This run uses the ASAP7 PDK with modified .lib files. The gates' delay, capacitance and power values were changed, so the results differ from those of the original ASAP7. The other PDK files (.lef, .gds, wire RC) are unchanged.

**src/rtl/multi_channel_reload_timer_if.sv**
```systemverilog
// Bus bundle for multi_channel_reload_timer: control inputs and per-channel status.
// The irq_clear/irq pair exists only when TIMER_IRQ_STICKY_EN is defined.
interface multi_channel_reload_timer_if #(
   parameter int WIDTH      = 16,
   parameter int NUM_CH     = 4,
   parameter int PRESCALE_W = 8
);
   logic [PRESCALE_W-1:0]   prescale;
   logic [NUM_CH*WIDTH-1:0] load_value;
   logic [NUM_CH-1:0]       mode;
   logic [NUM_CH-1:0]       start;
   logic [NUM_CH-1:0]       stop;
   logic [NUM_CH*WIDTH-1:0] count;
   logic [NUM_CH-1:0]       running;
   logic [NUM_CH-1:0]       done;
`ifdef TIMER_IRQ_STICKY_EN
   logic [NUM_CH-1:0]       irq_clear;
   logic                    irq;

   modport master (
      output prescale, load_value, mode, start, stop, irq_clear,
      input  count, running, done, irq
   );
   modport slave (
      input  prescale, load_value, mode, start, stop, irq_clear,
      output count, running, done, irq
   );
`else
   modport master (
      output prescale, load_value, mode, start, stop,
      input  count, running, done
   );
   modport slave (
      input  prescale, load_value, mode, start, stop,
      output count, running, done
   );
`endif
endinterface

```
**src/rtl/multi_channel_reload_timer.sv**
```systemverilog
// NUM_CH down-counting timers (periodic or one-shot) clocked by one shared prescaler tick.
// Optional sticky interrupt aggregation is compiled in with TIMER_IRQ_STICKY_EN.
module multi_channel_reload_timer #(
   parameter int WIDTH      = 16,
   parameter int NUM_CH     = 4,
   parameter int PRESCALE_W = 8
) (
   input logic                        clk,
   input logic                        rst,
   multi_channel_reload_timer_if.slave bus
);

   typedef enum logic {
      IDLE = 1'b0,
      RUN  = 1'b1
   } ch_state_e;

   logic [PRESCALE_W-1:0] pre_cnt_q, pre_cnt_d;
   logic                  tick;

   ch_state_e             state_q [NUM_CH];
   ch_state_e             state_d [NUM_CH];
   logic [WIDTH-1:0]      count_q [NUM_CH];
   logic [WIDTH-1:0]      count_d [NUM_CH];
   logic [WIDTH-1:0]      ld_val  [NUM_CH];
   logic [NUM_CH-1:0]     done_q, done_d;

   // Free-running divider; lowering prescale below pre_cnt lets it wrap before the next tick.
   always_comb begin
      tick      = (pre_cnt_q == bus.prescale);
      pre_cnt_d = tick ? '0 : pre_cnt_q + PRESCALE_W'(1);
   end

   // NOTE: every *_d gets its hold value first, so no path through the branches leaves a latch.
   always_comb begin
      for (int i = 0; i < NUM_CH; i++) begin
         state_d[i] = state_q[i];
         count_d[i] = count_q[i];
         done_d[i]  = 1'b0;
         if (bus.stop[i]) begin
            state_d[i] = IDLE;
         end else begin
            if (state_q[i] == RUN && tick) begin
               if (count_q[i] == WIDTH'(1)) begin
                  done_d[i] = 1'b1;
                  if (bus.mode[i] && ld_val[i] != '0) begin
                     count_d[i] = ld_val[i];
                  end else begin
                     count_d[i] = '0;
                     state_d[i] = IDLE;
                  end
               end else begin
                  count_d[i] = count_q[i] - WIDTH'(1);
               end
            end
            // A valid start overrides the tick result but keeps any expiry pulse.
            if (bus.start[i] && ld_val[i] != '0) begin
               count_d[i] = ld_val[i];
               state_d[i] = RUN;
            end
         end
      end
   end

   // NOTE: state updates use non-blocking assignment so every flop samples pre-edge values.
   always_ff @(posedge clk or posedge rst) begin
      if (rst) begin
         pre_cnt_q <= '0;
         done_q    <= '0;
         for (int i = 0; i < NUM_CH; i++) begin
            state_q[i] <= IDLE;
            count_q[i] <= '0;
         end
      end else begin
         pre_cnt_q <= pre_cnt_d;
         done_q    <= done_d;
         for (int i = 0; i < NUM_CH; i++) begin
            state_q[i] <= state_d[i];
            count_q[i] <= count_d[i];
         end
      end
   end

   for (genvar g = 0; g < NUM_CH; g++) begin : g_ch
      assign ld_val[g]                       = bus.load_value[g*WIDTH +: WIDTH];
      assign bus.count[g*WIDTH +: WIDTH]     = count_q[g];
      assign bus.running[g]                  = (state_q[g] == RUN);
   end
   assign bus.done = done_q;

`ifdef TIMER_IRQ_STICKY_EN
   logic [NUM_CH-1:0] irq_status_q, irq_status_d;
   logic              irq_q, irq_d;

   // A done pulse beats a simultaneous clear so an expiry is never lost.
   always_comb begin
      irq_status_d = done_q | (irq_status_q & ~bus.irq_clear);
      irq_d        = |irq_status_q;
   end

   always_ff @(posedge clk or posedge rst) begin
      if (rst) begin
         irq_status_q <= '0;
         irq_q        <= 1'b0;
      end else begin
         irq_status_q <= irq_status_d;
         irq_q        <= irq_d;
      end
   end

   assign bus.irq = irq_q;
`endif

endmodule

```
**src/flat_wrapper.sv**
```systemverilog
// flat-port wrapper written by rule: the top's interface ports become plain ports
module multi_channel_reload_timer_flat 
#(
   parameter int WIDTH      = 16,
   parameter int NUM_CH     = 4,
   parameter int PRESCALE_W = 8
)
  (clk, rst, bus_prescale, bus_load_value, bus_mode, bus_start, bus_stop, bus_count, bus_running, bus_done);
  multi_channel_reload_timer_if #(.WIDTH(WIDTH), .NUM_CH(NUM_CH), .PRESCALE_W(PRESCALE_W)) bus_i ();
  input logic clk;
  input logic rst;
  input wire logic [$bits(bus_i.prescale)-1:0] bus_prescale;
  input wire logic [$bits(bus_i.load_value)-1:0] bus_load_value;
  input wire logic [$bits(bus_i.mode)-1:0] bus_mode;
  input wire logic [$bits(bus_i.start)-1:0] bus_start;
  input wire logic [$bits(bus_i.stop)-1:0] bus_stop;
  output wire logic [$bits(bus_i.count)-1:0] bus_count;
  output wire logic [$bits(bus_i.running)-1:0] bus_running;
  output wire logic [$bits(bus_i.done)-1:0] bus_done;
  assign bus_i.prescale = bus_prescale;
  assign bus_i.load_value = bus_load_value;
  assign bus_i.mode = bus_mode;
  assign bus_i.start = bus_start;
  assign bus_i.stop = bus_stop;
  assign bus_count = bus_i.count;
  assign bus_running = bus_i.running;
  assign bus_done = bus_i.done;
  multi_channel_reload_timer #(.WIDTH(WIDTH), .NUM_CH(NUM_CH), .PRESCALE_W(PRESCALE_W)) u_core (.clk(clk), .rst(rst), .bus(bus_i));
endmodule
```
**config.mk**
```make
export PLATFORM = asap7
export DESIGN_NAME = multi_channel_reload_timer_flat
export DESIGN_NICKNAME = d
export VERILOG_FILES = /design/src/rtl/multi_channel_reload_timer_if.sv /design/src/rtl/multi_channel_reload_timer.sv /design/src/flat_wrapper.sv
export SDC_FILE = /design/constraint.sdc
export NUM_CORES = 1
export LEC_CHECK = 0
export BUFFER_PORTS_ARGS = -buffer_cell BUFx2_ASAP7_75t_R
export CAP_MARGIN = 5
export CORE_MARGIN = 1
export CORE_UTILIZATION = 45
export CORNER = TC
export CTS_BUF_LIST = BUFx4_ASAP7_75t_R
export DETAILED_ROUTE_END_ITERATION = 6
export GPL_TIMING_DRIVEN = 0
export PLACE_DENSITY = 0.8
export SYNTH_ARGS = -nofsm -noshare
export SYNTH_HDL_FRONTEND = slang
export SYNTH_SLANG_ARGS = --single-unit
export TC_NLDM_LIB_FILES = /design/modified/asap7sc7p5t_AO_RVT_TT_nldm_211120.lib /design/modified/asap7sc7p5t_INVBUF_RVT_TT_nldm_220122.lib /design/modified/asap7sc7p5t_OA_RVT_TT_nldm_211120.lib /design/modified/asap7sc7p5t_SIMPLE_RVT_TT_nldm_211120.lib /design/modified/asap7sc7p5t_SEQ_RVT_TT_nldm_220123.lib
```
**constraint.sdc**
```tcl
# times in ps, capacitances in fF
create_clock -name clk -period 760 [get_ports clk]
set_input_delay 38 -clock clk [delete_from_list [all_inputs] [get_ports clk]]
set_output_delay 38 -clock clk [all_outputs]
set_load 10 [all_outputs]
```
**asap7_excerpts/config.mk**
```make
# Some lines of asap7/config.mk
# The design's config.mk overrides what is set with ?=.
export DONT_USE_CELLS          = *x1p*_ASAP7* *xp*_ASAP7*
export DONT_USE_CELLS          += SDF* ICG*
export IO_PLACER_H             ?= M4
export IO_PLACER_V             ?= M5
export PLACE_DENSITY ?= 0.60
export MIN_ROUTING_LAYER       ?= M2
export MIN_CLK_ROUTING_LAYER   ?= M4
export MAX_ROUTING_LAYER       ?= M7
```
**asap7_excerpts/tech.lef**
```lef
# Some lines of asap7/lef/asap7_tech_1x_201209.lef
LAYER M1
  TYPE ROUTING ;
  DIRECTION VERTICAL ;
  PITCH 0.036 ;
  WIDTH 0.018 ;
END M1
LAYER M2
  TYPE ROUTING ;
  DIRECTION HORIZONTAL ;
  WIDTH 0.018 ;
  PITCH 0.045 0.036 ;
END M2
LAYER M3
  TYPE ROUTING ;
  DIRECTION VERTICAL ;
  PITCH 0.036 ;
  WIDTH 0.018 ;
END M3
LAYER M4
  TYPE ROUTING ;
  DIRECTION HORIZONTAL ;
  PITCH 0.048 ;
  WIDTH 0.024 ;
END M4
LAYER M5
  TYPE ROUTING ;
  DIRECTION VERTICAL ;
  PITCH 0.048 ;
  WIDTH 0.024 ;
END M5
LAYER M6
  TYPE ROUTING ;
  DIRECTION HORIZONTAL ;
  PITCH 0.064 ;
  WIDTH 0.032 ;
END M6
LAYER M7
  TYPE ROUTING ;
  DIRECTION VERTICAL ;
  PITCH 0.064 ;
  WIDTH 0.032 ;
  TYPE ROUTING ;
  DIRECTION VERTICAL ;
END M7
# Some lines of asap7/lef/asap7sc7p5t_28_R_1x_220121a.lef
SITE asap7sc7p5t
  CLASS CORE ;
  SIZE 0.054 BY 0.270 ;
END asap7sc7p5t
```
**asap7_excerpts/setRC.tcl**
```tcl
# Some lines of asap7/setRC.tcl
# kohm/um and fF/um, for estimates until the routed wires are extracted.
set_layer_rc -layer M2 -resistance 4.62311E-02 -capacitance 1.84542E-01
set_layer_rc -layer M3 -resistance 3.63251E-02 -capacitance 1.53955E-01
set_layer_rc -layer M4 -resistance 2.03083E-02 -capacitance 1.89434E-01
set_layer_rc -layer M5 -resistance 1.93005E-02 -capacitance 1.71593E-01
set_layer_rc -layer M6 -resistance 1.18619E-02 -capacitance 1.76146E-01
set_layer_rc -layer M7 -resistance 1.25311E-02 -capacitance 1.47030E-01
set_wire_rc -signal -resistance 3.23151E-02 -capacitance 1.73323E-01
set_wire_rc -clock -resistance 5.13971E-02 -capacitance 1.44549E-01
```
**asap7_excerpts/modified/cells.lib**
```liberty
/* modified .lib (not the original values) */
/* Excerpt of the modified library that the flow read. Cells: for some kinds of gate, the type with
   the most instances after synthesis of run 1. It also covers part of the worst setup path after
   synthesis of run 1. Delay tables are given for some arcs of that path, cut to the rows and
   columns near its slews and loads. Of an arc's conditions, only those that set its delay on the
   path are kept. The other tables are samples, cut to their first index points. All files have the
   units and conditions of the first. Everything else is left out. */
/* /design/modified/asap7sc7p5t_AO_RVT_TT_nldm_211120.lib (modified) */
library (asap7sc7p5t_AO_RVT_TT_nldm_211120) {
  delay_model : table_lookup;
  capacitive_load_unit (1,ff);
  leakage_power_unit : "1pW";
  time_unit : "1ps";
  voltage_unit : "1V";
  nom_voltage : 0.7;
  lu_table_template (delay_template_7x7_x1) {
    variable_1 : input_net_transition;
    variable_2 : total_output_net_capacitance;
  }
  power_lut_template (power_template_7x7_x1) {
    variable_1 : input_transition_time;
    variable_2 : total_output_net_capacitance;
  }
  cell (AO21x1_ASAP7_75t_R) {
    area : 0.08748;
    leakage_power () {
      value : 86.1464;
    }
    pin (Y) {
      direction : output;
      function : "(A1 * A2) + (B)";
      max_capacitance : 46.08;
      internal_power () {
        related_pin : "B";
        when : "(!A1 * !A2)";
        rise_power (power_template_7x7_x1) {
          index_1 ("5, 10, 20");
          index_2 ("0.72, 1.44");
          values ( \
            "0.152619, 0.15874", \
            "0.146337, 0.152113", \
            "0.140182, 0.14505" \
          );
        }
      }
    }
    pin (A1) {
      direction : input;
      capacitance : 0.583826;
    }
    pin (A2) {
      direction : input;
      capacitance : 0.598521;
    }
    pin (B) {
      direction : input;
      capacitance : 0.599274;
    }
  }
  cell (AOI22x1_ASAP7_75t_R) {
    area : 0.1458;
    pin (Y) {
      direction : output;
      function : "(!A1 * !B1) + (!A1 * !B2) + (!A2 * !B1) + (!A2 * !B2)";
      max_capacitance : 46.08;
      timing () {
        related_pin : "A2";
        timing_sense : negative_unate;
        timing_type : combinational;
        when : "(A1 * !B1 * B2)";
        cell_rise (delay_template_7x7_x1) {
          index_1 ("20, 40, 80");
          index_2 ("0.72, 1.44");
          values ( \
            "18.8232, 22.3001", \
            "24.2748, 28.917", \
            "31.5413, 37.7746" \
          );
        }
      }
    }
    pin (A1) {
      direction : input;
      capacitance : 1.12481;
    }
    pin (A2) {
      direction : input;
      capacitance : 1.26574;
    }
    pin (B1) {
      direction : input;
      capacitance : 1.02633;
    }
    pin (B2) {
      direction : input;
      capacitance : 1.17742;
    }
  }
}
/* /design/modified/asap7sc7p5t_INVBUF_RVT_TT_nldm_220122.lib (modified) */
library (asap7sc7p5t_INVBUF_RVT_TT_nldm_211120) {
  lu_table_template (delay_template_7x7_x1) {
    variable_1 : input_net_transition;
    variable_2 : total_output_net_capacitance;
  }
  power_lut_template (power_template_7x7_x1) {
    variable_1 : input_transition_time;
    variable_2 : total_output_net_capacitance;
  }
  cell (BUFx2_ASAP7_75t_R) {
    area : 0.0729;
    leakage_power () {
      value : 105.048;
    }
    pin (Y) {
      direction : output;
      function : "A";
      max_capacitance : 92.16;
      timing () {
        related_pin : "A";
        timing_sense : positive_unate;
        timing_type : combinational;
        cell_fall (delay_template_7x7_x1) {
          index_1 ("20, 40");
          index_2 ("2.88, 5.76");
          values ( \
            "43.7151, 52.1853", \
            "54.4772, 63.0903" \
          );
        }
      }
    }
    pin (A) {
      direction : input;
      capacitance : 0.475508;
    }
  }
  cell (INVx1_ASAP7_75t_R) {
    area : 0.04374;
    leakage_power () {
      value : 23.0215;
    }
    pin (Y) {
      direction : output;
      function : "!A";
      max_capacitance : 46.08;
      timing () {
        related_pin : "A";
        timing_sense : negative_unate;
        timing_type : combinational;
        cell_rise (delay_template_7x7_x1) {
          index_1 ("20, 40, 80");
          index_2 ("11.52, 23.04");
          values ( \
            "59.9956, 109.552", \
            "68.1392, 117.5", \
            "84.969, 134.103" \
          );
        }
      }
      internal_power () {
        related_pin : "A";
        rise_power (power_template_7x7_x1) {
          index_1 ("5, 10");
          index_2 ("0.72, 1.44");
          values ( \
            "0.115497, 0.118519", \
            "0.110425, 0.113276" \
          );
        }
      }
    }
    pin (A) {
      direction : input;
      capacitance : 0.762511;
    }
  }
}
/* /design/modified/asap7sc7p5t_OA_RVT_TT_nldm_211120.lib (modified) */
library (asap7sc7p5t_OA_RVT_TT_nldm_211120) {
  lu_table_template (delay_template_7x7_x1) {
    variable_1 : input_net_transition;
    variable_2 : total_output_net_capacitance;
  }
  cell (OAI21x1_ASAP7_75t_R) {
    area : 0.11664;
    leakage_power () {
      value : 126.077;
    }
    pin (Y) {
      direction : output;
      function : "(!A1 * !A2) + (!B)";
      max_capacitance : 46.08;
      timing () {
        related_pin : "A1";
        timing_sense : negative_unate;
        timing_type : combinational;
        cell_rise (delay_template_7x7_x1) {
          index_1 ("5, 10");
          index_2 ("0.72, 1.44, 2.88");
          values ( \
            "14.1543, 18.0585, 25.807", \
            "16.2326, 20.176, 27.9733" \
          );
        }
      }
    }
    pin (A1) {
      direction : input;
      capacitance : 0.978912;
    }
    pin (A2) {
      direction : input;
      capacitance : 0.838197;
    }
    pin (B) {
      direction : input;
      capacitance : 1.10061;
    }
  }
}
/* /design/modified/asap7sc7p5t_SIMPLE_RVT_TT_nldm_211120.lib (modified) */
library (asap7sc7p5t_SIMPLE_RVT_TT_nldm_211120) {
  lu_table_template (delay_template_7x7_x1) {
    variable_1 : input_net_transition;
    variable_2 : total_output_net_capacitance;
  }
  cell (AND3x1_ASAP7_75t_R) {
    area : 0.08748;
    leakage_power () {
      value : 76.5776;
    }
    pin (Y) {
      direction : output;
      function : "(A * B * C)";
      max_capacitance : 46.08;
    }
    pin (A) {
      direction : input;
      capacitance : 0.731296;
    }
    pin (B) {
      direction : input;
      capacitance : 0.685739;
    }
    pin (C) {
      direction : input;
      capacitance : 0.68484;
    }
  }
  cell (AND5x1_ASAP7_75t_R) {
    area : 0.11664;
    pin (Y) {
      direction : output;
      function : "(A * B * C * D * E)";
      max_capacitance : 368.64;
      timing () {
        related_pin : "B";
        timing_sense : positive_unate;
        timing_type : combinational;
        cell_rise (delay_template_7x7_x1) {
          index_1 ("40, 80, 160, 320");
          index_2 ("5.76, 11.52, 23.04");
          values ( \
            "88.3906, 120.414, 182.538", \
            "98.3995, 130.721, 192.889", \
            "111.807, 144.444, 207.055", \
            "130.979, 163.737, 226.439" \
          );
        }
      }
    }
    pin (A) {
      direction : input;
      capacitance : 0.639163;
    }
    pin (B) {
      direction : input;
      capacitance : 0.579901;
    }
    pin (C) {
      direction : input;
      capacitance : 0.57875;
    }
    pin (D) {
      direction : input;
      capacitance : 0.580535;
    }
    pin (E) {
      direction : input;
      capacitance : 0.62623;
    }
  }
  cell (NAND2x1_ASAP7_75t_R) {
    area : 0.08748;
    leakage_power () {
      value : 46.5301;
    }
    pin (Y) {
      direction : output;
      function : "(!A) + (!B)";
      max_capacitance : 46.08;
    }
    pin (A) {
      direction : input;
      capacitance : 0.881263;
    }
    pin (B) {
      direction : input;
      capacitance : 0.881395;
    }
  }
  cell (NAND3x2_ASAP7_75t_R) {
    area : 0.2916;
    pin (Y) {
      direction : output;
      function : "(!A) + (!B) + (!C)";
      max_capacitance : 92.16;
      timing () {
        related_pin : "C";
        timing_sense : negative_unate;
        timing_type : combinational;
        cell_fall (delay_template_7x7_x1) {
          index_1 ("40, 80");
          index_2 ("2.88, 5.76, 11.52");
          values ( \
            "32.0076, 40.7766, 56.9811", \
            "38.5105, 48.8943, 67.1292" \
          );
        }
      }
    }
    pin (A) {
      direction : input;
      capacitance : 2.35302;
    }
    pin (B) {
      direction : input;
      capacitance : 2.30009;
    }
    pin (C) {
      direction : input;
      capacitance : 2.12236;
    }
  }
  cell (NOR2x1_ASAP7_75t_R) {
    area : 0.08748;
    leakage_power () {
      value : 54.9821;
    }
    pin (Y) {
      direction : output;
      function : "(!A * !B)";
      max_capacitance : 46.08;
      timing () {
        related_pin : "A";
        timing_sense : negative_unate;
        timing_type : combinational;
        cell_rise (delay_template_7x7_x1) {
          index_1 ("5, 10, 20");
          index_2 ("0.72, 1.44");
          values ( \
            "14.6239, 19.0447", \
            "16.9931, 21.4488", \
            "20.7547, 25.7128" \
          );
        }
      }
    }
    pin (A) {
      direction : input;
      capacitance : 0.991346;
    }
    pin (B) {
      direction : input;
      capacitance : 1.00701;
    }
  }
  cell (OR4x1_ASAP7_75t_R) {
    area : 0.10206;
    leakage_power () {
      value : 82.609;
    }
    pin (Y) {
      direction : output;
      function : "(A) + (B) + (C) + (D)";
      max_capacitance : 46.08;
      timing () {
        related_pin : "A";
        timing_sense : positive_unate;
        timing_type : combinational;
        cell_rise (delay_template_7x7_x1) {
          index_1 ("5, 10, 20");
          index_2 ("0.72, 1.44, 2.88");
          values ( \
            "22.1343, 27.162, 36.7117", \
            "24.9139, 29.9179, 39.4764", \
            "29.6943, 34.7013, 44.2723" \
          );
        }
      }
    }
    pin (A) {
      direction : input;
      capacitance : 0.608098;
    }
    pin (B) {
      direction : input;
      capacitance : 0.562892;
    }
    pin (C) {
      direction : input;
      capacitance : 0.558733;
    }
    pin (D) {
      direction : input;
      capacitance : 0.578577;
    }
  }
  cell (TIEHIx1_ASAP7_75t_R) {
    area : 0.04374;
    leakage_power () {
      value : 0.745308;
    }
    pin (H) {
      direction : output;
      function : "1";
    }
  }
  cell (XOR2x2_ASAP7_75t_R) {
    area : 0.16038;
    leakage_power () {
      value : 114.862;
    }
    pin (Y) {
      direction : output;
      function : "(A * !B) + (!A * B)";
      max_capacitance : 92.16;
      timing () {
        related_pin : "A";
        timing_sense : positive_unate;
        timing_type : combinational;
        when : "!B";
        cell_rise (delay_template_7x7_x1) {
          index_1 ("5, 10, 20");
          index_2 ("1.44, 2.88");
          values ( \
            "29.5646, 34.5786", \
            "31.1128, 36.1234", \
            "33.9835, 38.9708" \
          );
        }
      }
    }
    pin (A) {
      direction : input;
      capacitance : 1.15105;
    }
    pin (B) {
      direction : input;
      capacitance : 1.21504;
    }
  }
}
/* /design/modified/asap7sc7p5t_SEQ_RVT_TT_nldm_220123.lib (modified) */
library (asap7sc7p5t_SEQ_RVT_TT_nldm_220123) {
  lu_table_template (delay_template_7x7) {
    variable_1 : input_net_transition;
    variable_2 : total_output_net_capacitance;
  }
  power_lut_template (passive_power_template_7x1) {
    variable_1 : input_transition_time;
  }
  cell (DFFASRHQNx1_ASAP7_75t_R) {
    area : 0.37908;
    leakage_power () {
      value : 138.506;
    }
    pin (QN) {
      direction : output;
      function : "IQN";
      max_capacitance : 46.08;
      timing () {
        related_pin : "CLK";
        timing_sense : non_unate;
        timing_type : rising_edge;
        cell_fall (delay_template_7x7) {
          index_1 ("5, 10");
          index_2 ("0.72, 1.44");
          values ( \
            "56.5016, 62.7836", \
            "58.35, 64.6465" \
          );
        }
      }
    }
    pin (CLK) {
      direction : input;
      capacitance : 0.518447;
      internal_power () {
        when : "(!D * !RESETN * !SETN * !QN)";
        rise_power (passive_power_template_7x1) {
          index_1 ("5, 10");
          values ( \
            "0.461934, 0.456907" \
          );
        }
      }
    }
    pin (D) {
      direction : input;
      capacitance : 0.62908;
    }
    pin (RESETN) {
      direction : input;
      capacitance : 0.828565;
    }
    pin (SETN) {
      direction : input;
      capacitance : 1.20898;
    }
    ff (IQN,IQNN) {
      clear : "!SETN";
      clocked_on : "CLK";
      next_state : "!D";
      preset : "!RESETN";
    }
  }
}
```
# results with the modified .lib
# After elaboration in Yosys (flattened, before gate mapping)
# Cells that the tools add are included.
# word_totals
inputBits	86
output_inout_bits	72
reg_bits	80
mem_bits_ro	0
latch_bits	0
ram_bits	0
mem_count	0
# op_classes
n_eq_ne	9
n_addsub	5
mux	49
shift	0
n_bitwise	4
n_mul	0
reduce_logical	36
div_mod_pow	0
order_cmp	0
# op_table
op	n
two-way mux 16 bit	16
== test 16 x 1 -> 1 bit, second input constant	4
nonzero test 16 bit	4
subtractor 16 x 1 -> 16 bit, second input constant	4
two-way mux 1 bit	32
nonzero test 3 bit	8
logical AND 1 bit	12
!= test 3 bit, second input constant	4
AND reduction 3 bit	4
adder 8 x 1 -> 8 bit, second input constant	1
== test 8 bit	1
two-way mux 8 bit	1
AND reduction 2 bit	4
nonzero test 2 bit	4
NOT 1 bit	4

# Longest topological paths before layout
# Gate-level depths: netlist of run 1.
# logic_depth
word_depth	7
depth_mapped	9
depth_no_buf	6

# Worst setup path after synthesis of run 1
# OpenSTA, ideal clock, no wires.
# synth_timing
kind	register -> register
from	register u_core.count_q, in the netlist u_core.bus.count[0]
to	register u_core.count_q, in the netlist u_core.bus.count[2]
arrival_time_ps	470.5
path_stages_with_launch	8
t_required_ps	731.5
slack_ps	261.1
path_buffers	1
cell_sequence	DFFASRHQNx1 -> BUFx2 -> INVx1 -> AND5x1 -> NAND3x2 -> NAND2x1 -> AOI21x1 -> AOI22x1
# synth_via
elab_chain_len	4
elab_cells_between_ends	5
cone_classes	add/sub: 1; eq/ne: 1; mux: 3
# synth_lines
item	line_no	rtl
start, declared	multi_channel_reload_timer.sv:23	logic [WIDTH-1:0] count_q [NUM_CH];
start signal, assigned by index	multi_channel_reload_timer.sv:79	count_q[i] <= count_d[i];
subtractor 16 x 1 -> 16 bit / == test 16 x 1 -> 1 bit (equally long branches)	multi_channel_reload_timer.sv:53, multi_channel_reload_timer.sv:44	
two-way mux 16 bit *	multi_channel_reload_timer.sv:44	if (count_q[i] == WIDTH'(1)) begin
two-way mux 16 bit *	multi_channel_reload_timer.sv:43	if (state_q[i] == RUN && tick) begin
two-way mux 16 bit *	multi_channel_reload_timer.sv:57	if (bus.start[i] && ld_val[i] != '0) begin
# Mark *: on every way between the ends. The rest lies on a longest branch, timed or not. The select of a mux whose other input is x is not followed.
# A chain may end at the register's enable or synchronous reset.

# Final worst setup path of run 1
# layout_timing
from	register u_core.pre_cnt_q[0]
to	register u_core.count_q, in the netlist u_core.bus.count[12]
# layout_via
elab_chain_len	4
# layout_lines
item	line_no	rtl
start, declared	multi_channel_reload_timer.sv:18	logic [PRESCALE_W-1:0] pre_cnt_q, pre_cnt_d;
start signal, assigned	multi_channel_reload_timer.sv:75	pre_cnt_q <= pre_cnt_d;
== test 8 bit	multi_channel_reload_timer.sv:30	tick = (pre_cnt_q == bus.prescale);
logical AND 1 bit	multi_channel_reload_timer.sv:43	
nonzero test 2 bit (no line)	n/a	
AND reduction 2 bit (no line)	n/a	
# No other way between the ends.

# Cells and area after synthesis of run 1, for the excerpt's cell types
# synth_cell_usage
lib_cell	n	area_um2
INVx1	89	3.893
DFFASRHQNx1	80	30.326
AO21x1	45	3.937
AND3x1	36	3.149
OAI21x1	33	3.849
NAND2x1	33	2.887
BUFx2	22	1.604
AOI22x1	18	2.624
OR4x1	16	1.633
XOR2x2	10	1.604
NOR2x1	10	0.875
AND5x1	9	1.050
NAND3x2	1	0.292
TIEHIx1	1	0.044
other types (22)	242	27.235
total	645	85.001

# Slew, load and delay along the worst setup path after synthesis of run 1
# OpenSTA, ideal clock, no wires.
# synth_launch
kind	register -> register
launch_clk_at_ps	0.0
# synth_path_arcs
lib_cell	arc	edges	input_transition_ps	load_fF	cell_delay_ps	out_arrival_ps
DFFASRHQNx1	CLK->QN	rise->fall	0.0	0.48	52.5	52.5
BUFx2	A->Y	fall->fall	20.5	4.74	49.5	102.0
INVx1	A->Y	fall->rise	33.4	11.65	66.0	168.0
AND5x1	B->Y	rise->rise	113.8	3.43	90.9	258.9
NAND3x2	C->Y	rise->fall	56.1	6.48	46.2	305.1
NAND2x1	B->Y	fall->rise	70.5	6.82	106.8	411.9
AOI21x1	A1->Y	rise->fall	137.3	1.27	34.5	446.5
AOI22x1	A2->Y	fall->rise	41.9	0.63	24.0	470.5
# synth_capture
arrival_time_ps	470.5
t_required_ps	731.5
slack_ps	261.1

# results with the modified .lib
==> impl_metrics.csv, run 1 <==
group,metric,value,unit
detailed_routing,via_per_inst,7.385,
worst_setup_path,critPathLaunchType,"flip-flop",
sta,slew_violations,0,
power,ir_drop,1.467,mV
cts,h-tree-depth,3,
cts,cts_resized,0,
cts,clkTransAtPathRegs,46,ps
worst_setup_path,r2r_cells,9,
yosys,ys_ff_latch,80,
cells_and_area,layout_common_cells,"241 x BUFx2, 89 x INVx1, 80 x DFFASRHQNx1, 80 x TIEHIx1, 45 x AO21x1",
power,p_int,412.0,µW
power,power.total,640.7,µW
detailed_routing,first_pass_iters,4,
detailed_routing,wl,2227,µm
yosys,synth.distinct_cells,36,
run,drv_cap,0,
sta,fmax,1.840,GHz
power,power_density,5846,nW/µm²
sta,min_period_over_period,71.51,%
power,power.share.combinational,43.7,%
cts,insertion_delay,111,ps
sta,rsz0062_at_grt,"false",
cells_and_area,final_nets,1042,
sta,relSlewSlack,35.90,%
sta,tightestPinTransition,205.1,ps
floorplanning,die_area,247.8,µm²
power,swShare,35.68,%
placement,dp_hpwl,1664,µm
global_route,grtUsageTotal,10.72,%
cts,cts_tree,"built",
cells_and_area,areaGrowthSynthToFinish,28.94,%
global_route,grt_max_degree,35,
floorplanning,io-pin-count,158,
floorplanning,dieWidth,15.74,µm
yosys,yosysWarnings,1,
placement,portBuffers,157,
worst_setup_path,end_kind,"flip-flop",
floorplanning,coreArea,185.2,µm²
worst_setup_path,max_stage_delay,71,ps
global_route,grt_first_pass_wirelength,3477,µm
cts,clk_path_buf_depth,2,
cts,cts_setup_buffers,0,
cells_and_area,final_common_cell,"BUFx2",
yosys,avgSynthCellArea,0.1318,µm²
yosys,synth_seq_area_share,35.68,%
power,leakagePower,53.93,nW
cells_and_area,fillers,1029,
power,pwr-share-clk,14.9,%
cts,cts-root-buf,"BUFx4",
worst_setup_path,cp_common_cell,"BUFx6f",
worst_setup_path,reg2reg_from,"u_core.pre_cnt_q[0]$_DFF_PP0_",
worst_setup_path,crit_type,"reg -> reg",
power,p_switching,228.6,µW
sta,setup_ws,216.5,ps
worst_hold_path,min_path_type,"in -> async",
cells_and_area,postLayoutCoreUtil,59.19,%
yosys,syn_inst,645,
worst_setup_path,rrSetupSlack,217,ps
worst_setup_path,rr_endpoint,"u_core.bus.count[12]$_DFFE_PP0P_",
cts,cts.sinks,80,
global_route,grt.overflow.total,0,
cells_and_area,drive_gt1_share,40.89,%
sta,min_period,543.5,ps
floorplanning,die_y,15.74,µm
worst_setup_path,cp.arrival,636,ps
detailed_routing,wire_per_inst,2.099,µm
placement,dp_cells,983,
cells_and_area,stdcell_count,1061,
sta,finClkSkew,7.686,ps
cells_and_area,antenna_cells,0,
status,status,"completed",
global_route,grt_pass1_vias,7282,
sta,setup_viol,0,
detailed_routing,drt-initial-drc-count,233,
worst_setup_path,crit_slowest_cell,"BUFx3",
detailed_routing,vias,7836,
detailed_routing,ant_nets,0,
sta,fin_tns_setup,0,ps
power,seqPwrFrac,41.4,%
sta,hold_viol_final,0,
worst_setup_path,worstPathRequired,853,ps
detailed_routing,route.detailed.drc,0,
worst_setup_path,crit_chain,"BUFx2 -> XOR2x2 -> AND4x1 -> NAND2x1 -> BUFx3 -> OAI22x1 -> BUFx6f -> BUFx6f -> AO22x2",
cts,numCtsBuffers,9,
floorplanning,start_util,45.91,%
worst_setup_path,worstPathMaxFanout,10,
floorplanning,row_count,50,
yosys,netlist_area,85.00,µm²
placement,place.gp.congestion,0.5774,
placement,place_ws,222.8,ps
cell usage after synthesis, drive strengths merged:
| master | count | area share (%) |
|---|---|---|
| AND2 | 34 | 3.5 |
| AND3 | 36 | 3.7 |
| AND4 | 17 | 2.1 |
| AND5 | 9 | 1.2 |
| AO21 | 45 | 4.6 |
| AO22 | 31 | 4.9 |
| AO221 | 6 | 1.0 |
| AO32 | 31 | 4.3 |
| AOI21 | 11 | 1.5 |
| AOI211 | 1 | 0.21 |
| AOI22 | 18 | 3.1 |
| BUF | 38 | 4.1 |
| DFFASRHQN | 80 | 36 |
| INV | 89 | 4.6 |
| NAND2 | 33 | 3.4 |
| NAND3 | 2 | 0.53 |
| NOR2 | 10 | 1.0 |
| OA21 | 33 | 4.0 |
| OA211 | 16 | 2.2 |
| OA22 | 6 | 1.0 |
| OAI21 | 33 | 4.5 |
| OAI22 | 10 | 1.7 |
| OR2 | 10 | 1.0 |
| OR3 | 12 | 1.2 |
| OR4 | 16 | 1.9 |
| OR5 | 6 | 0.82 |
| TIEHI | 1 | 0.051 |
| XNOR2 | 1 | 0.19 |
| XOR2 | 10 | 1.9 |
sequential cells by signal (all words and copies together) (netlist names):
name / cells
u_core.bus.count: 64
u_core.bus.done: 4
u_core.bus.running: 4
u_core.pre_cnt_q: 8
routing by layer:
metal,global-route usage [%],wire [µm]
M2,24.32,779
M3,21.28,1060
M4,3.050,274
M5,3.800,112
M6,0,0
M7,0,0
critical path: cells and delay by family (launching register included):
kind / cells / cell delay [ps]
xor+xnor: 1 / 53
compound gates: 2 / 62
buf+inv: 4 / 222
simple gates: 2 / 116
flops: 1 / 69
power by group through the flow:
stage,registers (mW),clock network [mW],logic (mW)
finish,0.265,0.0954,0.280
floorplan,0.268,0,0.212
global placement,0.273,0,0.268
detailed placement,0.272,0,0.272
global route,0.267,0.0998,0.288
CTS,0.265,0.0963,0.280
what timing repair did:
| action | in CTS | in global routing |
|---|---|---|
| endpoints found under the hold margin | 67 | 1 |
| endpoints found under the setup margin | 0 | 0 |
| hold buffers | 61 | 1 |
how the worst max path moves through the flow:
stage | endpoint | cells after the start | start | slack (ps)
floorplan | u_core.bus.count[2]$_DFFE_PP0P_ | 7 | u_core.bus.count[0]$_DFFE_PP0P_ | 261
global placement | u_core.bus.count[7]$_DFFE_PP0P_ | 9 | u_core.pre_cnt_q[0]$_DFF_PP0_ | 228
detailed placement | u_core.bus.count[12]$_DFFE_PP0P_ | 9 | u_core.pre_cnt_q[0]$_DFF_PP0_ | 223
CTS | u_core.bus.done[1]$_DFF_PP0_ | 8 | u_core.pre_cnt_q[0]$_DFF_PP0_ | 214
global route | u_core.bus.done[1]$_DFF_PP0_ | 8 | u_core.pre_cnt_q[0]$_DFF_PP0_ | 195
finish | u_core.bus.count[12]$_DFFE_PP0P_ | 9 | u_core.pre_cnt_q[0]$_DFF_PP0_ | 217
per-stage QoR:
stage	cell area [µm²]	hold slack, ps
3_5_place_dp	103.6	69.32
6_report	109.6	4.185
4_1_cts	109.5	0.3128
5_1_grt	109.6	0.07520
3_3_place_gp	102.8	69.74
2_1_floorplan	88.46	38.70
cells by family (layout without fill, tap and decap cells):
group / count (synthesis) / in the layout / share of synthesized area, %
xor gates and xnor gates: 11 / 11 / 2.075
DFF: 80 / 80 / 35.68
other: 1 / 80 / 0.05146
AOI/OAI and AO/OA: 241 / 241 / 33.04
and+or+nand+nor: 185 / 185 / 20.46
buffers and inverters: 127 / 364 / 8.696
layout make-up:
class	count	area, µm²	area share, %
repair buffers	221	16.72	15.26
clock inverters	4	0.2479	0.2262
inverters	89	3.922	3.579
plain buffers	38	3.499	3.193
tie cells	80	3.499	3.193
clock buffers	12	1.225	1.117
well taps	100	2.916	2.661
flip-flops and latches	80	30.33	27.67
multi-input cells	437	47.24	43.10
No activity file was read; power rests on OpenSTA's default activity.
==> run 2: changes to the inputs <==
--- a/config.mk
+++ b/config.mk
@@ -5,6 +5,7 @@
 export SDC_FILE = /design/constraint.sdc
 export NUM_CORES = 1
 export LEC_CHECK = 0
+export ABC_AREA = 1
 export BUFFER_PORTS_ARGS = -buffer_cell BUFx2_ASAP7_75t_R
 export CAP_MARGIN = 5
 export CORE_MARGIN = 1
@@ -13,7 +14,7 @@
 export CTS_BUF_LIST = BUFx4_ASAP7_75t_R
 export DETAILED_ROUTE_END_ITERATION = 6
 export GPL_TIMING_DRIVEN = 0
-export PLACE_DENSITY = 0.8
+export PLACE_DENSITY = 0.81
 export SYNTH_ARGS = -nofsm -noshare
 export SYNTH_HDL_FRONTEND = slang
 export SYNTH_SLANG_ARGS = --single-unit
==> constraint.sdc (replaced) <==
# times in ps, capacitances in fF
create_clock -name clk -period 470 [get_ports clk]
set_input_delay 23.5 -clock clk [delete_from_list [all_inputs] [get_ports clk]]
set_output_delay 23.5 -clock clk [all_outputs]
set_load 10 [all_outputs]
# results with the modified .lib
==> impl_metrics.csv, run 2 <==
group,metric,value,unit
cells_and_area,areaGrowthSynthToFinish,33.67,%
worst_setup_path,max_stage_delay,85,ps
yosys,synth_top_area_share,30.31,%
power,power.total,1.137,mW
cells_and_area,final_nets,1346,
detailed_routing,ant_nets,0,
cts,cts_tree,"built",
sta,tightestPinTransition,143.2,ps
worst_setup_path,crit_chain,"XNOR2x2 -> NOR2x1 -> AND2x2 -> NAND2x2 -> INVx4 -> AOI21x1 -> BUFx6f -> BUFx6f -> AOI21x1 -> AOI21x1",
worst_hold_path,min_path_type,"in -> reg",
yosys,yosysWarnings,1,
placement,portBuffers,157,
cts,clk_path_buf_depth,2,
status,status,"completed",
worst_setup_path,crit_type,"reg -> reg",
power,ir_drop,2.709,mV
sta,min_period_over_period,96.93,%
yosys,yosys-top-cells-count,"138 x INVx1, 122 x AOI21x1, 121 x AND2x2",
placement,place.gp.congestion,0.5576,
cts,cts-root-buf,"BUFx4",
cells_and_area,fin_area,133.8,µm²
worst_setup_path,cp.arrival,550,ps
yosys,ys_ff_latch,80,
placement,dp_cells,1182,
cts,numCtsBuffers,9,
sta,min_period,455.6,ps
power,power_density,8501,nW/µm²
power,leakagePower,64.52,nW
floorplanning,dieWidth,16.91,µm
floorplanning,row_count,54,
worst_setup_path,crit_slowest_cell,"DFFASRHQNx1",
placement,dpl_cell_area,118.9,µm²
sta,slew_violations,0,
worst_setup_path,critPathLaunchType,"flip-flop",
sta,fmax,2.195,GHz
yosys,synth_seq_area_share,30.31,%
cells_and_area,drive_gt1_share,45.22,%
detailed_routing,wl,2376,µm
worst_setup_path,cp.depth,10,
yosys,ys.flop_type,"DFFASRHQNx1",
global_route,grtUsageTotal,10.24,%
worst_setup_path,cp_num_buf_inv,3,
sta,finalHoldWorstSlack,4.860,ps
sta,setup_viol,0,
worst_setup_path,r2r_cells,10,
yosys,yosysMostFrequentCell,"INVx1",
worst_setup_path,worstPathMaxFanout,9,
cts,insertion_delay,115,ps
detailed_routing,drt-initial-drc-count,115,
cts,h-tree-depth,3,
worst_setup_path,worstPathRequired,564,ps
global_route,grt_max_degree,33,
cells_and_area,antenna_cells,0,
run,drv_cap,0,
yosys,netlist_area,100.1,µm²
sta,finClkSkew,9.906,ps
cells_and_area,layout_common_cells,"324 x BUFx2, 138 x INVx1, 122 x AOI21x1",
worst_setup_path,end_kind,"flip-flop",
floorplanning,start_util,46.22,%
cells_and_area,fillers,1118,
cts,cts.sinks,80,
floorplanning,die_y,16.91,µm
global_route,grt_pass1_vias,8244,
worst_hold_path,min_path_cells,7,
floorplanning,io-pin-count,158,
yosys,avgSynthCellArea,0.1197,µm²
cells_and_area,stdcell_count,1373,
floorplanning,coreArea,216.5,µm²
cells_and_area,postLayoutCoreUtil,61.78,%
detailed_routing,vias,8446,
worst_setup_path,critPathTopFamily,"buffers and inverters",
yosys,synthArstFlopShare,100.0,%
yosys,netlist_top_cells_area,"DFFASRHQNx1 30%, AOI21x1 14%, AND2x2 11%",
detailed_routing,via_per_inst,6.151,
cells_and_area,largest_reg_flops,64,
sta,hold_viol_final,0,
yosys,synth.distinct_cells,30,
worst_setup_path,cp_common_cell,"AOI21x1",
detailed_routing,first_pass_iters,4,
placement,dp_hpwl,1735,µm
detailed_routing,wire_per_inst,1.731,µm
floorplanning,die_area,286.0,µm²
yosys,synth_top_area_cell,"DFFASRHQNx1",
cells_and_area,final_common_cell,"BUFx2",
global_route,grt.overflow.total,0,
yosys,syn_inst,836,
detailed_routing,route.detailed.drc,0,
sta,relSlewSlack,55.24,%
cts,clkTransAtPathRegs,44,ps
global_route,grt_first_pass_wirelength,3844,µm
==> run 2: worst register-to-register path: stages (launching register included) <==
cell and delay [ps]:
DFFASRHQNx1 85, XNOR2x2 49, NOR2x1 20, AND2x2 38, NAND2x2 42, INVx4 32
AOI21x1 46, BUFx6f 54, BUFx6f 38, AOI21x1 14, AOI21x1 20
==> run 2: stage by stage <==
step	setup TNS, ps	worst slack [ps]
after CTS	0	5.566
after global routing	-13.06	-4.163
after detailed placement	-578.0	-25.40
final	0	14.45
after global placement	-470.7	-19.26
after floorplan	0	4.322
==> run 2: layout make-up <==
type,instances,area [µm²],area share [%]
Tap cell,108,3.149,2.354
Clock buffer,10,1.021,0.7630
Multi-Input combinational cell,580,60.68,45.37
Clock inverter,6,0.4228,0.3161
Buffer,25,2.581,1.929
Timing Repair Buffer,335,25.30,18.91
Tie cell,80,3.499,2.616
Sequential cell,80,30.33,22.67
Inverter,149,6.780,5.069
==> run 2: final timing paths <==
check                      slack, ps                              from                                to
setup / recovery                  14     u_core.pre_cnt_q[2]$_DFF_PP0_  u_core.bus.count[11]$_DFFE_PP0P_
hold / removal                     5                       bus_mode[1]  u_core.bus.count[31]$_DFFE_PP0P_
setup reg to reg                  14     u_core.pre_cnt_q[2]$_DFF_PP0_  u_core.bus.count[11]$_DFFE_PP0P_
hold reg to reg                   81  u_core.bus.count[33]$_DFFE_PP0P_  u_core.bus.count[33]$_DFFE_PP0P_
max in group asynchronous        384                               rst  u_core.bus.count[41]$_DFFE_PP0P_
min in group asynchronous         11                               rst  u_core.bus.count[27]$_DFFE_PP0P_
==> run 2: per-layer routing <==
metal / part of all wire, % / global-route usage [%] / wire [µm]
M2: 36 / 22.13 / 857
M3: 52 / 22.15 / 1230
M4: 9.3 / 2.787 / 220
M5: 2.9 / 2.501 / 68
M6: 0 / 0 / 0
M7: 0 / 0 / 0
==> run 2: repair_timing <==
action / in CTS / in global routing
hold endpoints to repair: 93 / 2
gates resized for setup: 3 / 7
hold buffers: 160 / 2
endpoints found under the setup margin: 56 / 26
pin swaps: 1 / 3
setup buffers: 3 / 11
==> run 2: report_power, final <==
group          leakage [nW]  total, mW  internal [mW]  switching, mW
Clock                  1.11      0.151         0.0684         0.0824
Combinational          56.4      0.550          0.266          0.284
Sequential             7.03      0.437          0.388         0.0485
==> run 2: cell families (layout without fill, tap and decap cells) <==
group                  after synthesis  after routing  share of synthesized area, %
buffers and inverters              175            525                         9.311
XOR/XNOR                            48             48                         7.693
AO/OA/AOI/OAI                      183            183                         21.42
AND/OR/NAND/NOR                    349            349                         31.23
other                                1             80                       0.04371
flip-flops                          80             80                         30.31
==> run 3: changes to the inputs <==
--- a/config.mk
+++ b/config.mk
@@ -9,12 +9,12 @@
 export BUFFER_PORTS_ARGS = -buffer_cell BUFx2_ASAP7_75t_R
 export CAP_MARGIN = 5
 export CORE_MARGIN = 1
-export CORE_UTILIZATION = 45
+export CORE_UTILIZATION = 52
 export CORNER = TC
 export CTS_BUF_LIST = BUFx4_ASAP7_75t_R
 export DETAILED_ROUTE_END_ITERATION = 6
 export GPL_TIMING_DRIVEN = 0
-export PLACE_DENSITY = 0.81
+export PLACE_DENSITY = 0.9
 export SYNTH_ARGS = -nofsm -noshare
 export SYNTH_HDL_FRONTEND = slang
 export SYNTH_SLANG_ARGS = --single-unit
# results with the modified .lib
==> impl_metrics.csv, run 3 (synthesis gave the netlist of run 2 again) <==
group,metric,value,unit
global_route,grt_pass1_vias,8369,
worst_setup_path,critPathLaunchType,"flip-flop",
cells_and_area,final_nets,1350,
sta,setup_ws,13.62,ps
worst_setup_path,crit_chain,"BUFx3 -> INVx3 -> NAND2x1 -> NOR2x1 -> AND4x1 -> AOI21x1 -> INVx2 -> BUFx4f -> NAND2x1 -> AOI21x1",
floorplanning,io-pin-count,158,
detailed_routing,ant_nets,0,
sta,tightestPinTransition,108.8,ps
cts,clk_path_buf_depth,2,
detailed_routing,wl,2423,µm
floorplanning,dieWidth,15.87,µm
worst_setup_path,crit_type,"reg -> reg",
sta,fmax,2.191,GHz
cells_and_area,layout_common_cells,"323 x BUFx2, 139 x INVx1, 122 x AOI21x1",
global_route,grt.overflow.total,0,
cts,h-tree-depth,3,
cells_and_area,fin_area,134.1,µm²
worst_setup_path,worstPathRequired,560,ps
detailed_routing,first_pass_iters,4,
placement,place_ws,-27.37,ps
sta,min_period,456.4,ps
worst_setup_path,critPathTopFamily,"simple AND/OR/NAND/NOR gates",
global_route,grtUsageTotal,11.72,%
worst_hold_path,min_path_type,"in -> reg",
cts,insertion_delay,112,ps
detailed_routing,via_per_inst,6.349,
placement,dp_cells,1176,
placement,dp_hpwl,1677,µm
cells_and_area,areaGrowthSynthToFinish,34.05,%
detailed_routing,drt-initial-drc-count,113,
detailed_routing,wl_m4,273,µm
detailed_routing,wire_per_inst,1.767,µm
cts,clkTransAtPathRegs,45,ps
cells_and_area,fillers,872,
worst_setup_path,cp.arrival,547,ps
cells_and_area,drive_gt1_share,45.39,%
cells_and_area,antenna_cells,0,
cts,numCtsBuffers,9,
power,power_density,8434,nW/µm²
cells_and_area,final_common_cell,"BUFx2",
sta,rsz0062_at_grt,"false",
sta,min_period_over_period,97.10,%
worst_setup_path,crit_slowest_cell,"AND4x1",
cts,cts.sinks,80,
sta,slew_violations,0,
sta,relSlewSlack,65.99,%
cells_and_area,largest_reg_flops,64,
cts,cts_tree,"built",
detailed_routing,vias,8705,
cells_and_area,stdcell_count,1371,
sta,hold_viol_final,0,
power,leakagePower,65.16,nW
power,ir_drop,2.373,mV
floorplanning,row_count,51,
floorplanning,start_util,52.57,%
sta,setup_viol,0,
global_route,grt_max_degree,37,
detailed_routing,routed-wl-m3,1241,µm
floorplanning,coreArea,190.4,µm²
cts,cts-root-buf,"BUFx4",
placement,place.gp.congestion,0.5784,
floorplanning,die_area,251.9,µm²
worst_setup_path,max_stage_delay,70,ps
worst_setup_path,end_kind,"flip-flop",
worst_setup_path,worstPathMaxFanout,10,
placement,dpl_cell_area,118.8,µm²
global_route,grt_first_pass_wirelength,3833,µm
placement,portBuffers,157,
run,drv_cap,0,
sta,finClkSkew,8.385,ps
sta,finalHoldWorstSlack,6.326,ps
detailed_routing,route.detailed.drc,0,
status,status,"completed",
detailed_routing,wl_m2,801,µm
sta,fin_tns_setup,0,ps
worst_setup_path,cp_num_buf_inv,4,
floorplanning,die_y,15.87,µm
-- run 3: path summary, 6_finish.rpt --
path	start	endpoint	slack, ps	cells after the start
min in group asynchronous	rst	u_core.bus.count[32]$_DFFE_PP0P_	23	5
max reg2reg	u_core.bus.count[0]$_DFFE_PP0P_	u_core.bus.count[9]$_DFFE_PP0P_	14	10
max in group asynchronous	rst	u_core.bus.count[38]$_DFFE_PP0P_	400	5
min reg2reg	u_core.bus.count[33]$_DFFE_PP0P_	u_core.bus.count[33]$_DFFE_PP0P_	86	1
min	bus_load_value[58]	u_core.bus.count[58]$_DFFE_PP0P_	6	5
max	u_core.bus.count[0]$_DFFE_PP0P_	u_core.bus.count[9]$_DFFE_PP0P_	14	10
-- run 3: power breakdown --
part           total [mW]  leakage (nW)  switching (mW)  internal [mW]
clock network       0.141          1.01          0.0789         0.0620
registers           0.439          7.03          0.0506          0.388
logic               0.552          57.1           0.286          0.266
total                1.13          65.2           0.415          0.716
-- run 3: final cells by class --
class                           instances  area, µm²  area share [%]
Clock inverter                          7     0.4374          0.3261
Timing Repair Buffer                  339      25.72           19.17
Inverter                              149      6.780           5.054
Multi-Input combinational cell        580      60.84           45.36
Tie cell                               80      3.499           2.609
Buffer                                 25      2.639           1.967
Tap cell                              102      2.974           2.217
Sequential cell                        80      30.33           22.61
Clock buffer                            9     0.9185          0.6848
-- run 3: through the flow --
step / total power [mW] / util, %
2_1_floorplan: 0.8438 / -
3_3_place_gp: 0.9367 / 61.96
3_5_place_dp: 0.9447 / 62.43
4_1_cts: 1.112 / 69.49
5_1_grt: 1.159 / 70.47
6_report: 1.131 / 70.47
-- run 3: worst min-delay path: cells and delay by family --
family	cells	cell delay, ps
buffers and inverters	3	91
AO/OA/AOI/OAI	2	27
-- run 3: per-layer routing --
layer  up-vias  global-route usage, %  part of all wire [%]
M7           -                      0                     0
M6           0                      0                     0
M5           0                  3.751                   4.4
M4         108                  2.614                    11
M3         622                  25.37                    51
M2        4589                  25.19                    33
M1        3386                      -                     -
-- run 3: what timing repair did --
| item | CTS | global route |
|---|---|---|
| pin swaps | 2 | 1 |
| hold buffers | 159 | 1 |
| endpoints found under the setup margin | 49 | 35 |
| setup buffers | 3 | 16 |
| hold endpoints to repair | 152 | 1 |
| gates resized for setup | 4 | 10 |
| gates cloned | 0 | 1 |
